File: config.mk
export PLATFORM = asap7
export DESIGN_NAME = rr_select_encoder4_flat
export DESIGN_NICKNAME = d
export VERILOG_FILES = /design/src/rtl/rr_select_encoder4_pkg.sv /design/src/rtl/rr_select_encoder4_if.sv /design/src/rtl/rr_select_encoder4_pick4.sv /design/src/rtl/rr_select_encoder4.sv /design/src/flat_wrapper.sv
export SDC_FILE = /design/constraint.sdc
export NUM_CORES = 1
export LEC_CHECK = 0
export BUFFER_PORTS_ARGS = -buffer_cell BUFx2_ASAP7_75t_R
export CAP_MARGIN = 5
export CORE_UTILIZATION = 55
export CORNER = WC
export CTS_BUF_LIST = BUFx8_ASAP7_75t_R
export DETAILED_ROUTE_END_ITERATION = 6
export HOLD_SLACK_MARGIN = 10.0
export MAX_ROUTING_LAYER = M5
export PLACE_DENSITY_LB_ADDON = 0.25
export SYNTH_ARGS = -nofsm -noshare
export SYNTH_HDL_FRONTEND = slang
export SYNTH_SLANG_ARGS = --single-unit
File: constraint.sdc
# times in ps, capacitances in fF
create_clock -name clk -period 530 [get_ports clk]
set_input_delay 26.5 -clock clk [delete_from_list [all_inputs] [get_ports clk]]
set_output_delay 26.5 -clock clk [all_outputs]
set_load 2 [all_outputs]
File: src/rtl/rr_select_encoder4_pkg.sv
// rtl/rr_select_encoder4_pkg.sv - shared types, constants and search helpers for the round-robin select encoder
package rr_select_encoder4_pkg;

    localparam int NSRC = 4;
    localparam int SELW = 2;

    typedef enum logic [1:0] {
        IDLE  = 2'd0,
        GRANT = 2'd1,
        TURN  = 2'd2
    } state_t;

    // First set bit of vec, scanning upward from start and wrapping around.
    function automatic logic [SELW-1:0] first_one_from(input logic [NSRC-1:0] vec,
                                                       input logic [SELW-1:0] start);
        logic [SELW-1:0] idx;
        logic [SELW-1:0] res;
        logic            found;
        res   = start;
        found = 1'b0;
        for (int k = 0; k < NSRC; k++) begin
            idx = start + SELW'(k);
            if (!found && vec[idx]) begin
                res   = idx;
                found = 1'b1;
            end
        end
        return res;
    endfunction

    function automatic logic [NSRC-1:0] sel_decode(input logic [SELW-1:0] sel);
        return NSRC'(1) << sel;
    endfunction

endpackage

File: src/rtl/rr_select_encoder4_if.sv
// rtl/rr_select_encoder4_if.sv - request/release inputs and decoder-side select outputs of the encoder
interface rr_select_encoder4_if;
    import rr_select_encoder4_pkg::*;

    logic [NSRC-1:0] req;
    logic            done;
    logic            s1;
    logic            s0;
    logic            en;
    logic [NSRC-1:0] gnt;
    logic            timeout;

    modport master (output req, done, input s1, s0, en, gnt, timeout);
    modport slave  (input req, done, output s1, s0, en, gnt, timeout);
endinterface

File: src/rtl/rr_select_encoder4_pick4.sv
// rtl/rr_select_encoder4_pick4.sv - combinational round-robin picker starting after the last granted source
module rr_pick4
    import rr_select_encoder4_pkg::*;
(
    input  logic [NSRC-1:0] req_i,
    input  logic [SELW-1:0] last_i,
    output logic [SELW-1:0] win_o,
    output logic            any_o
);

    assign any_o = |req_i;
    assign win_o = first_one_from(req_i, last_i + SELW'(1));

endmodule

File: src/rtl/rr_select_encoder4.sv
// rtl/rr_select_encoder4.sv - round-robin select/enable generator for a 4:1 tri-state bus mux with turnaround
module rr_select_encoder4
    import rr_select_encoder4_pkg::*;
#(
    parameter int HOLD_MAX = 8
) (
    input  logic                 clk,
    input  logic                 rst,
    rr_select_encoder4_if.slave  bus
);

    localparam int HCW = (HOLD_MAX > 0) ? (($clog2(HOLD_MAX + 1) > 0) ? $clog2(HOLD_MAX + 1) : 1) : 1;
    localparam logic [HCW-1:0] HOLD_LAST = HCW'((HOLD_MAX > 0) ? HOLD_MAX - 1 : 0);

    state_t          state_q;
    logic [SELW-1:0] sel_q;
    logic [SELW-1:0] last_q;
    logic [HCW-1:0]  cnt_q;
    logic            en_q;
    logic [NSRC-1:0] gnt_q;
    logic            timeout_q;

    logic [SELW-1:0] win;
    logic            any_req;
    logic            owner_req;
    logic            hit_limit;
    logic            release_now;

    rr_pick4 u_pick (
        .req_i  (bus.req),
        .last_i (last_q),
        .win_o  (win),
        .any_o  (any_req)
    );

    assign owner_req   = bus.req[sel_q];
    assign hit_limit   = (HOLD_MAX != 0) && (cnt_q == HOLD_LAST);
    assign release_now = bus.done || !owner_req || hit_limit;

    always_ff @(posedge clk or posedge rst) begin
        if (rst) begin
            state_q   <= IDLE;
            sel_q     <= '0;
            last_q    <= SELW'(NSRC - 1);
            cnt_q     <= '0;
            en_q      <= 1'b0;
            gnt_q     <= '0;
            timeout_q <= 1'b0;
        end else begin
            timeout_q <= 1'b0;
            unique case (state_q)
                IDLE: begin
                    en_q  <= 1'b0;
                    gnt_q <= '0;
                    if (any_req) begin
                        sel_q   <= win;
                        last_q  <= win;
                        en_q    <= 1'b1;
                        gnt_q   <= sel_decode(win);
                        cnt_q   <= '0;
                        state_q <= GRANT;
                    end
                end
                GRANT: begin
                    if (release_now) begin
                        // sel_q is left alone so the decoder inputs stay quiet through the dead cycle
                        en_q      <= 1'b0;
                        gnt_q     <= '0;
                        timeout_q <= hit_limit && !bus.done && owner_req;
                        state_q   <= TURN;
                    end else begin
                        cnt_q <= cnt_q + HCW'(1);
                    end
                end
                TURN: begin
                    state_q <= IDLE;
                end
                default: begin
                    en_q    <= 1'b0;
                    gnt_q   <= '0;
                    state_q <= IDLE;
                end
            endcase
        end
    end

    assign bus.s1      = sel_q[1];
    assign bus.s0      = sel_q[0];
    assign bus.en      = en_q;
    assign bus.gnt     = gnt_q;
    assign bus.timeout = timeout_q;

endmodule
File: src/flat_wrapper.sv
// flat-port wrapper written by rule: the top's interface ports become plain ports
module rr_select_encoder4_flat import rr_select_encoder4_pkg::*;
#(
    parameter int HOLD_MAX = 8
)
  (clk, rst, bus_req, bus_done, bus_s1, bus_s0, bus_en, bus_gnt, bus_timeout);
  rr_select_encoder4_if bus_i ();
  input  logic clk;
  input  logic rst;
  input wire logic [$bits(bus_i.req)-1:0] bus_req;
  input wire logic [$bits(bus_i.done)-1:0] bus_done;
  output wire logic [$bits(bus_i.s1)-1:0] bus_s1;
  output wire logic [$bits(bus_i.s0)-1:0] bus_s0;
  output wire logic [$bits(bus_i.en)-1:0] bus_en;
  output wire logic [$bits(bus_i.gnt)-1:0] bus_gnt;
  output wire logic [$bits(bus_i.timeout)-1:0] bus_timeout;
  assign bus_i.req = bus_req;
  assign bus_i.done = bus_done;
  assign bus_s1 = bus_i.s1;
  assign bus_s0 = bus_i.s0;
  assign bus_en = bus_i.en;
  assign bus_gnt = bus_i.gnt;
  assign bus_timeout = bus_i.timeout;
  rr_select_encoder4 #(.HOLD_MAX(HOLD_MAX)) u_core (.clk(clk), .rst(rst), .bus(bus_i));
endmodule
Word level (Yosys, flattened, before mapping)
Index checks and enable logic that the tools add are counted.
- magnitude comparators: 5
- reductions and logical operators: 19
- divide/modulo/power cells: 0
- multipliers: 0
- mux-type cells: 30
- shifts and indexed selects: 1
- $add $sub $neg: 5
- eq/ne operators: 6
- bitwise gates (word level): 1
- operators by type and width (operator ; number):
    4-bit two-way mux ; 4
    2-bit by 3-bit less-than comparator with 1-bit output, second input constant ; 5
    1-bit two-way mux ; 12
    4-bit one-hot mux with 3 select lines ; 1
    1-bit binary-select mux with 2-bit select ; 5
    2-bit two-way mux ; 5
    4-bit one-hot mux with 2 select lines ; 1
    2-bit AND reduction ; 3
    1-bit logical AND ; 5
    1-bit logical NOT ; 5
    2-bit by 1-bit adder with 2-bit output, second input constant ; 2
    2-bit adder, second input constant ; 2
    4-bit by 1-bit adder with 4-bit output, second input constant ; 1
    4-bit by 3-bit == test with 1-bit output, second input constant ; 1
    2-bit by 1-bit inequality test with 1-bit output, second input constant ; 2
    2-bit one-hot mux with 2 select lines ; 1
    4-bit OR reduction ; 1
    1-bit by 2-bit << shifter with 4-bit output, first input constant ; 1
    1-bit one-hot mux with 3 select lines ; 1
    3-bit AND reduction ; 1
    2-bit by 1-bit == test with 1-bit output, second input constant ; 1
    2-bit == test, second input constant ; 1
    2-bit logical NOT ; 1
    1-bit logical OR ; 2
    other kinds (3) ; 3
- memory bits (writable): 0
- register bits after elaboration: 16
- logic and storage cells: 74
- ROM bits: 0
- memories kept: 0
- latch bits: 0

Depth between registers and ports, before layout
Gate-level depths: netlist of run 1.
- depth in word-level cells: 16
- mapped depth: 7
- gate-level depth less buffers: 5

Modules after synthesis
From an unflattened synthesis of run 1, not the netlist that was laid out.
- cell total of the unflattened synthesis: 102
- area, all modules: 13.516 um2
- by module, submodules not included (module ; cells an instance ; seq. area each (um2) ; area an instance (um2) ; instances):
    rr_select_encoder4 ; 84 ; 6.065 ; 11.766 ; 1
    rr_pick4 ; 18 ; 0.000 ; 1.750 ; 1

Worst setup path after synthesis of run 1
No wires, ideal clock.
- path type: reg-to-reg
- from: register u_core.sel_q[0]
- to: register u_core.gnt_q[3], in the netlist u_core.bus.gnt[3]
- clock period less this slack: 394.8 ps
- arrival: 361.6 ps
- setup slack: 135.2 ps
- required time: 496.7 ps
- cell stages (with the launch flop): 7
- cells stage by stage: DFFASRHQNx1 -> NAND2x1 -> OA211x2 -> OR4x1 -> OAI21x1 -> AO32x1 -> BUFx2
- word-level cells in the longest chain between the ends: 7
- RTL lines (element ; line ; source):
    start: declaration ; rr_select_encoder4.sv:16 ; logic [SELW-1:0] sel_q;
    start signal: assignment ; rr_select_encoder4.sv:56 ; sel_q <= win;
    1-bit binary-select mux with 2-bit select ; rr_select_encoder4.sv:36 ; assign owner_req = bus.req[sel_q];
    1-bit two-way mux (not written as such) ; rr_select_encoder4.sv:36 ;
    1-bit logical NOT ; rr_select_encoder4.sv:38 ; assign release_now = bus.done || !owner_req || hit_limit;
    1-bit logical OR (2 in a row) ; rr_select_encoder4.sv:38 ;
    2-bit by 1-bit inequality test with 1-bit output (no source line) ; -- ;
    2-bit AND reduction (no source line) ; -- ;
    end signal: assignment ; rr_select_encoder4.sv:59 ; gnt_q <= sel_decode(win);
    end: declaration ; rr_select_encoder4.sv:20 ; logic [NSRC-1:0] gnt_q;
Every way passes these cells. The select of a mux whose other input is x is not followed.
A chain may end at the register's enable or synchronous reset.

Worst setup path after layout of run 1
- from: register u_core.state_q[1]
- to: register u_core.gnt_q[3], in the netlist u_core.bus.gnt[3]
- word-level cells in the longest chain between the ends: 3
- elaborated cells on any way between the ends: 7
- RTL lines (element ; line ; source):
    start: declaration ; rr_select_encoder4.sv:15 ; state_t state_q;
    start signal: assignment ; rr_select_encoder4.sv:42 ; state_q <= IDLE;
    start signal: assignment ; rr_select_encoder4.sv:61 ; state_q <= GRANT;
    start signal: assignment ; rr_select_encoder4.sv:70 ; state_q <= TURN;
    2-bit by 1-bit == test with 1-bit output or 2-bit == test (tied branches) ; rr_select_encoder4.sv:51 ; unique case (state_q)
    2-bit by 1-bit inequality test with 1-bit output (no source line) or 1-bit inverter (tied branches) ; -- ;
    2-bit AND reduction (no source line) ; -- ;
Several ways; a longest one is shown, not always the timed one.

==> flow_summary.ini, run 1 <==
[global_routing]
grt_pass1_wl_um = 337
grt_max_degree = 17
overflow = 0
grt_pass1_vias = 829
track_usage = 0.0768

[clock_network]
path_clk_slew_ps = 20
cts.sinks = 16
holdBufCountCts = 0
cts_tree = built
ctsResizeCount = 0
cts_buffer_depth = 2
clkLatencyLatePin_ps = 62
cts-root-buf = BUFx8
cts_inserted_buffers = 3
cts_setup_buffers = 0
htreeDepth = 1

[placement]
dp_hpwl_um = 154
place_ws_ps = 144
placed_cells = 148
port_buffers = 14
routabilityCongestion = 0.533

[min_path]
hold_path_class = input pin to asynchronous set/reset pin

[sta]
finalSetupTns_ps = 0
fmax_mhz = 2560
worstMarginPinSlew_ps = 212
drv_slew = 0
final_hold_viol_count = 0
final.setup.worst_slack_ps = 139
finalSetupViolations = 0
max-slew-margin-rel = 0.338
fin_crit_sh = 0.737
period_minus_slack_ps = 391
rsz0062_at_grt = no
clock-skew-final_ps = 2.28
hold_slack_ps = 19.3

[drt]
ant_nets = 0
wire_per_inst_um = 1.31
drtPass1Iterations = 3
post_drt_via_cell_ratio = 5.61
drtIter0Drc = 26
drc_errors = 0
routed_wl_um = 199
vias = 852

[power_and_ir_drop]
p_leak_nw = 138
p_per_area_nw_per_um2 = 8860
irDropWorstVdd_mv = 3.96
p_total_mw = 0.140

[logic_synthesis]
synth_comb_area_leader = compound AO/OA/AOI/OAI gates
synth_compound_area_frac = 0.217
ys.flop_type = DFFASRHQNx1
yosysTopAreaCell = DFFASRHQNx1
ys_warn_count = 1
synth_area_um2 = 12.8
synth.area.top_cells = DFFASRHQNx1 (47%), INVx1 (5.8%), AOI21x1 (4.5%)
synth-simple-area-share = 0.199
post_synth.cell_area_avg_um2 = 0.144
synth_xor_area_frac = 0.0125
ys_async_sr_fraction = 1.00
ys_seq_area_frac = 0.472
netlist.area_leader.share = 0.472
synth_cell_types = 28
synth-seq-cells = 16
synth_cells = 89
synthAdderAreaFrac = 0

[flow_run]
drv_cap = 0

[die]
start_util = 0.582
die_w_um = 6.83
num_rows = 17
coreArea_um2 = 22.1
die_h_um = 6.83
die-area_um2 = 46.7
ioPinCount = 15

[setup_path]
critical_path_class = flop to flop
crit_slowest_cell = DFFASRHQNx1
slowest_delay_ps = 116
critPathRequiredTime_ps = 562
crit_buf_inv = 1
end_kind = flop
worstPathArrival_ps = 423
cp_cell_sequence = INVx1, OR3x1, OR4x1, OAI21x1, AO32x1
worst_path_dominant_cell_family = simple AND/OR/NAND/NOR gates
critPathMaxFanout = 6
crit_path_start_kind = flop

[finish]
nFillCells = 110
fin_nets = 126
final_cells = 152
layout-drive-gt1-share = 0.288
area_growth_syn_to_layout_pct = 23.3
insertedDiodeCount = 0

[outcome]
run_status = completed
[synth_stat cells, types with 3 or more instances]
master / number
INVx1: 17
DFFASRHQNx1: 16
OR3x1: 6
AOI21x1: 5
AND3x1: 4
NAND2x1: 4
OAI21x1: 4
AO22x1: 3
OA211x2: 3
OR2x2: 3
[flip-flops by register name, summed over array words and instances (netlist names)]
register and flops:
u_core.bus.en 1, u_core.bus.gnt 4, u_core.bus.timeout 1, u_core.cnt_q 4, u_core.last_q 2, u_core.sel_q 2, u_core.state_q 2
[layout by cell type (no fill, tap or decap)]
master and n:
INVx1 17, DFFASRHQNx1 16, TIEHIx1 16, BUFx2 14, OR3x1 6, AOI21x1 5, NAND2x1 4, OAI21x1 4
AND3x1 4, BUFx8 4, OA211x2 3, AO22x1 3, OR2x2 3, NOR2x1 2, OA21x2 2, INVx2 2
OR4x1 2, AO32x1 2, XNOR2x2 1, OAI22x1 1, AO222x2 1, NAND3x2 1, NOR2x2 1, AO21x1 1
AND2x2 1, AO22x2 1, NOR3x1 1
[power breakdown]
part           total (mW)  internal [mW]  switching, mW
Clock              0.0290         0.0200        0.00902
Sequential         0.0515         0.0396         0.0118
Combinational      0.0599         0.0280         0.0318
Total               0.140         0.0876         0.0526
[cells by family after synthesis]
| logic type | after synthesis |
|---|---|
| other | 1 |
| buffers and inverters | 23 |
| xor gates and xnor gates | 1 |
| AOI/OAI and AO/OA | 23 |
| DFF | 16 |
| and+or+nand+nor | 25 |
[per-stage QoR]
| stage | utilization | instance area [µm²] |
|---|---|---|
| 4_1_cts | 0.718 | 15.8 |
| 2_1_floorplan | - | 13.5 |
| 6_report | 0.718 | 15.8 |
| 5_1_grt | 0.718 | 15.8 |
| 3_5_place_dp | 0.686 | 15.1 |
| 3_3_place_gp | 0.686 | 15.1 |
[layer usage]
| metal | global-route usage | vias to the layer above | wire (µm) |
|---|---|---|---|
| M6 | - | 0 | 0 |
| M1 | - | 337 | - |
| M7 | - | - | 0 |
| M4 | 0.0238 | 10 | 20 |
| M5 | 0.0215 | 0 | 8 |
| M2 | 0.126 | 463 | 71 |
| M3 | 0.118 | 42 | 99 |
[worst register-to-register path: stages (launching register included)]
cell         delay (ps)
DFFASRHQNx1         116
INVx1                26
OR3x1                52
OR4x1                86
OAI21x1              33
AO32x1               48
[final cells by class]
| cell class | instances | area [µm²] | area share |
|---|---|---|---|
| inverter | 19 | 0.860 | 0.0543 |
| tap | 34 | 0.991 | 0.0626 |
| multi-input combinational | 49 | 5.50 | 0.347 |
| sequential | 16 | 6.07 | 0.383 |
| tie | 16 | 0.700 | 0.0442 |
| clock buffer | 4 | 0.700 | 0.0442 |
| timing repair buffer | 14 | 1.02 | 0.0645 |
[final timing paths]
| path | startpoint | to | slack [ps] | depth (start not counted) |
|---|---|---|---|---|
| hold / removal | rst | u_core.bus.timeout$_DFF_PP0_ | 19 | 2 |
| setup reg to reg | u_core.state_q[1]$_DFFE_PP0P_ | u_core.bus.gnt[3]$_DFFE_PP0P_ | 139 | 5 |
| setup / recovery | u_core.state_q[1]$_DFFE_PP0P_ | u_core.bus.gnt[3]$_DFFE_PP0P_ | 139 | 5 |
| max in group asynchronous | rst | u_core.last_q[1]$_DFFE_PP1P_ | 419 | 2 |
| min in group clk | bus_done | u_core.state_q[0]$_DFFE_PP0P_ | 58 | 4 |
| hold reg to reg | u_core.sel_q[1]$_DFFE_PP0P_ | u_core.sel_q[1]$_DFFE_PP0P_ | 96 | 1 |
Note: power is estimated with default switching activity, not from simulation.
==> run 2, diff against run 1 <==
==> constraint.sdc (replaced) <==
# times in ps, capacitances in fF
create_clock -name clk -period 370 [get_ports clk]
set_input_delay 18.5 -clock clk [delete_from_list [all_inputs] [get_ports clk]]
set_output_delay 18.5 -clock clk [all_outputs]
set_load 2 [all_outputs]
==> run 2 against run 1 <==
Against the previous run:
- the run now ends with setup timing unresolved
- final cell count up 11%
- clock power rose by 43%
- clock skew shrank 0.48 ps
- critical path depth is the same
- total power grew 56%
- global-route usage rose by 1.2 points
- via count increased by 6.7%
- maximum frequency is 3.9% higher
- sequential power rose by 32%
- wire length rose by 14%
- critical endpoint is now u_core.bus.gnt[0]$_DFFE_PP0P_
==> flow_summary.ini, run 2 (synthesized netlist as in run 1, its figures left out) <==
[outcome]
run_status = finished, violations left
failed_checks = setup timing

[drt]
drc_errors = 0
route.m3.wl_um = 114
drtIter0Drc = 32
wl_m2_um = 84
routed_wl_um = 227
post_drt_via_cell_ratio = 5.41
drtPass1Iterations = 3
dr_wl_m4_um = 22
vias = 909
wire_per_inst_um = 1.35
ant_nets = 0

[die]
coreArea_um2 = 22.1
ioPinCount = 15
die_h_um = 6.83
die-area_um2 = 46.7
start_util = 0.582
die_w_um = 6.83
num_rows = 17

[clock_network]
htreeDepth = 1
cts_tree = built
cts_inserted_buffers = 3
cts.sinks = 16
cts_buffer_depth = 2
clkLatencyLatePin_ps = 61
cts-root-buf = BUFx8
path_clk_slew_ps = 20

[finish]
layout-drive-gt1-share = 0.381
nFillCells = 105
final_util = 0.774
final_cells = 168
layout_common_cells = BUFx2 (29), INVx1 (17), DFFASRHQNx1 (16), TIEHIx1 (16), OR3x1 (6)
layout_commonest_cell = BUFx2
insertedDiodeCount = 0
register_area_um2 = 6.07
fin_nets = 142
multi_input_area_um2 = 5.55
area_growth_syn_to_layout_pct = 32.9

[global_routing]
grt_max_degree = 15
overflow = 0
grt_pass1_wl_um = 384
grt_pass1_vias = 901
track_usage = 0.0886

[sta]
hold_slack_ps = 20.9
finalSetupTns_ps = -16.2
drv_slew = 0
rsz0062_at_grt = yes
final_hold_viol_count = 0
period_minus_slack_ps = 376
fmax_mhz = 2660
clock-skew-final_ps = 1.80
fin_crit_sh = 1.02
final.setup.worst_slack_ps = -5.84
worstMarginPinSlew_ps = 89.9
max-slew-margin-rel = 0.719
finalSetupViolations = 5

[placement]
placed_cells = 157
routabilityCongestion = 0.541
dp_hpwl_um = 171
place_ws_ps = -2.36
port_buffers = 14

[power_and_ir_drop]
irDropWorstVdd_mv = 6.43
p_per_area_nw_per_um2 = 12800
p_leak_nw = 157

[setup_path]
critPathMaxFanout = 6
crit_path_start_kind = flop
critical_path_class = flop to flop
crit_slowest_cell = DFFASRHQNx1
crit_start = u_core.sel_q[0]$_DFFE_PP0P_
slowest_delay_ps = 109
critPathRequiredTime_ps = 402
r2r-start = u_core.sel_q[0]$_DFFE_PP0P_
end_kind = flop
worstPathArrival_ps = 408
cp_cell_sequence = NAND2x1, OA211x2, OR4x1, OAI21x1, AO32x1
crit_buf_inv = 0
worst_path_dominant_cell_family = compound AO/OA/AOI/OAI gates

[min_path]
hold_path_class = input pin to asynchronous set/reset pin

[flow_run]
drv_cap = 0
## run 2: changes by cell type in the layout (fill, tap and decap cells not counted), sizes merged
cell | before | now
BUF | 18 | 34
## run 2: layout make-up
type / instances / area share
repair buffers: 30 / 0.129
flip-flops and latches: 16 / 0.355
well taps: 34 / 0.0581
inverters: 19 / 0.0504
tie cells: 16 / 0.0410
clock buffers: 4 / 0.0410
multi-input cells: 49 / 0.325
## run 2: path summary, 6_finish.rpt
kind | end | slack, ps | depth (start not counted)
max | u_core.bus.gnt[0]$_DFFE_PP0P_ | -6 | 5
min | u_core.last_q[0]$_DFFE_PP1P_ | 21 | 4
max reg2reg | u_core.bus.gnt[0]$_DFFE_PP0P_ | -6 | 5
max in group asynchronous | u_core.sel_q[1]$_DFFE_PP0P_ | 259 | 5
min reg2reg | u_core.bus.gnt[3]$_DFFE_PP0P_ | 100 | 2
min in group clk | u_core.bus.gnt[2]$_DFFE_PP0P_ | 52 | 4
## run 2: repair_timing
action | in CTS | in global routing
gates cloned | 0 | 0
pin swaps | 2 | 3
endpoints found under the hold margin | 2 | 0
hold buffers | 2 | 0
setup buffers | 2 | 3
resized for setup | 0 | 1
setup endpoints to repair | 2 | 8
## run 2: power breakdown
| part | total [mW] | switching (mW) | internal [mW] |
|---|---|---|---|
| Combinational | 0.109 | 0.0569 | 0.0524 |
| Sequential | 0.0680 | 0.0112 | 0.0568 |
| Clock | 0.0415 | 0.0129 | 0.0286 |
| Total | 0.219 | 0.0810 | 0.138 |
## run 2: per-layer routing
metal	share of wire	vias up	track usage
M5	0.026	0	0.0195
M3	0.50	48	0.141
M1	-	369	-
M7	0	-	-
M6	0	0	-
M2	0.37	483	0.146
M4	0.097	9	0.0257
## run 2: tightest hold or removal path: cells and delay by family
| family | cells | cell delay (ps) |
|---|---|---|
| buf+inv | 4 | 100 |
## run 2: through the flow
step,power [mW],area (µm²)
floorplan,0.146,13.5
global placement,0.168,15.8
detailed placement,0.169,15.8
CTS,0.213,16.8
global route,0.227,17.1
finish,0.219,17.1
==> run 3, diff against run 2 <==
--- a/config.mk
+++ b/config.mk
@@ -7,13 +7,14 @@
 export LEC_CHECK = 0
 export BUFFER_PORTS_ARGS = -buffer_cell BUFx2_ASAP7_75t_R
 export CAP_MARGIN = 5
-export CORE_UTILIZATION = 55
+export CORE_UTILIZATION = 25
 export CORNER = WC
 export CTS_BUF_LIST = BUFx8_ASAP7_75t_R
 export DETAILED_ROUTE_END_ITERATION = 6
 export HOLD_SLACK_MARGIN = 10.0
 export MAX_ROUTING_LAYER = M5
 export PLACE_DENSITY_LB_ADDON = 0.25
+export SETUP_SLACK_MARGIN = 2.0
 export SYNTH_ARGS = -nofsm -noshare
 export SYNTH_HDL_FRONTEND = slang
 export SYNTH_SLANG_ARGS = --single-unit
==> run 3 against run 2 <==
Against the previous run:
- the flow still finishes with violations (setup timing)
- sequential power increased by 0.6%
- core utilization decreased by 42 points
- combinational power about the same
- clock-buffer cell count unchanged
- first-iteration DRC count decreased by 56%
- setup slack got worse by 0.95 ps
- critical path type unchanged
==> flow_summary.ini, run 3 (synthesized netlist as in run 1, its figures left out) <==
[sta]
clock-skew-final_ps = 2.52
final.setup.worst_slack_ps = -6.79
hold_slack_ps = 22.6
period_minus_slack_ps = 377
max-slew-margin-rel = 0.695
final_hold_viol_count = 0
drv_slew = 0
finalSetupViolations = 5
fmax_mhz = 2650
worstMarginPinSlew_ps = 97.7
fin_crit_sh = 1.02
rsz0062_at_grt = yes

[placement]
place_ws_ps = -6.37
dp_hpwl_um = 195
routabilityCongestion = 0.551
port_buffers = 14

[outcome]
failed_checks = setup timing
run_status = finished, violations left

[drt]
drtPass1Iterations = 3
dr_wl_m4_um = 10
routed_wl_um = 243
drtIter0Drc = 14
vias = 916
ant_nets = 0
post_drt_via_cell_ratio = 4.95
route.m3.wl_um = 103
drc_errors = 0
wl_m2_um = 122
wire_per_inst_um = 1.31

[clock_network]
cts_buffer_depth = 2
htreeDepth = 1
cts.sinks = 16
cts_inserted_buffers = 3
cts_tree = built
path_clk_slew_ps = 20
clkLatencyLatePin_ps = 62
cts-root-buf = BUFx8

[flow_run]
drv_cap = 0

[die]
die_h_um = 9.17
die_w_um = 9.17
ioPinCount = 15
start_util = 0.257
coreArea_um2 = 50.0
die-area_um2 = 84.0
num_rows = 26

[global_routing]
grtUsagem4 = 0.00670
grt_pass1_wl_um = 399
grt_busiest_layer = M2
grt_use_m3 = 0.0600
grt_pass1_vias = 887
grt_max_degree = 14
overflow = 0
track_usage = 0.0475
gr-usage-m2 = 0.0958

[min_path]
hold_path_class = input pin to asynchronous set/reset pin

[power_and_ir_drop]
irDropWorstVdd_mv = 2.16
clkPwrFrac = 0.190
seq_power_share = 0.312
p_leak_nw = 157
sw_frac_of_total = 0.372
p_per_area_nw_per_um2 = 12500
p_switching_mw = 0.0815
pwr-share-comb = 0.498
p_int_mw = 0.138

[setup_path]
critPathRequiredTime_ps = 401
critPathMaxFanout = 5
crit_path_start_kind = flop
crit_start = u_core.sel_q[0]$_DFFE_PP0P_
end_kind = flop
critical_path_class = flop to flop
r2r-start = u_core.sel_q[0]$_DFFE_PP0P_
worstPathArrival_ps = 408

[finish]
layout-drive-gt1-share = 0.376
layout_commonest_cell = BUFx2
fin_nets = 141
layout_common_cells = BUFx2 (28), INVx1 (17), DFFASRHQNx1 (16), TIEHIx1 (16), OR3x1 (6)
nFillCells = 249
area_growth_syn_to_layout_pct = 36.9
insertedDiodeCount = 0
## run 3: routing by layer
layer / up-vias / share of wire
M7: - / 0
M6: 0 / 0
M5: 0 / 0.025
M4: 3 / 0.041
M3: 25 / 0.42
M2: 521 / 0.50
M1: 367 / -
## run 3: power by group through the flow
stage	logic (mW)	clock network [mW]	registers, mW
floorplan	0.0760	0	0.0701
global placement	0.102	0	0.0690
detailed placement	0.103	0	0.0690
CTS	0.104	0.0424	0.0685
global route	0.116	0.0433	0.0692
finish	0.109	0.0416	0.0684
## run 3: cell type report
cell class	count	area, µm²	area share
tie	16	0.700	0.0398
tap	52	1.52	0.0862
timing repair buffer	29	2.13	0.121
inverter	19	0.860	0.0489
sequential	16	6.07	0.345
multi-input combinational	49	5.61	0.319
clock buffer	4	0.700	0.0398
## run 3: critical path, cell delays in order, from the launching register on
cell	delay, ps
DFFASRHQNx1	111
NAND2x1	21
OA211x2	57
OR4x1	81
OAI21x1	32
AO32x1	43
## run 3: worst paths after layout
check / to / slack, ps / depth (start not counted)
worst min register to register: u_core.bus.gnt[0]$_DFFE_PP0P_ / 101 / 2
worst max-delay path: u_core.bus.gnt[0]$_DFFE_PP0P_ / -7 / 5
worst max register to register: u_core.bus.gnt[0]$_DFFE_PP0P_ / -7 / 5
min in group clk: u_core.bus.gnt[2]$_DFFE_PP0P_ / 53 / 4
max in group asynchronous: u_core.bus.gnt[0]$_DFFE_PP0P_ / 250 / 5
worst min-delay path: u_core.bus.gnt[3]$_DFFE_PP0P_ / 23 / 4
## run 3: stage by stage
step / instances / utilization / setup TNS [ps] / cell area (µm²) / total power [mW]
4_1_cts: 183 / 0.346 / -14.3 / 17.3 / 0.215
3_5_place_dp: 176 / 0.328 / -18.4 / 16.4 / 0.172
5_1_grt: 185 / 0.351 / -94.9 / 17.6 / 0.228
3_3_place_gp: 176 / 0.328 / -21.5 / 16.4 / 0.171
2_1_floorplan: 104 / - / -40.8 / 13.5 / 0.146
6_report: 185 / 0.351 / -21.0 / 17.6 / 0.219
## run 3: what timing repair did
item	in CTS	in global routing
pin swaps	2	6
gates resized for setup	0	3
hold buffers	2	0
hold endpoints to repair	3	0
setup buffers	1	2
setup endpoints to repair	6	9
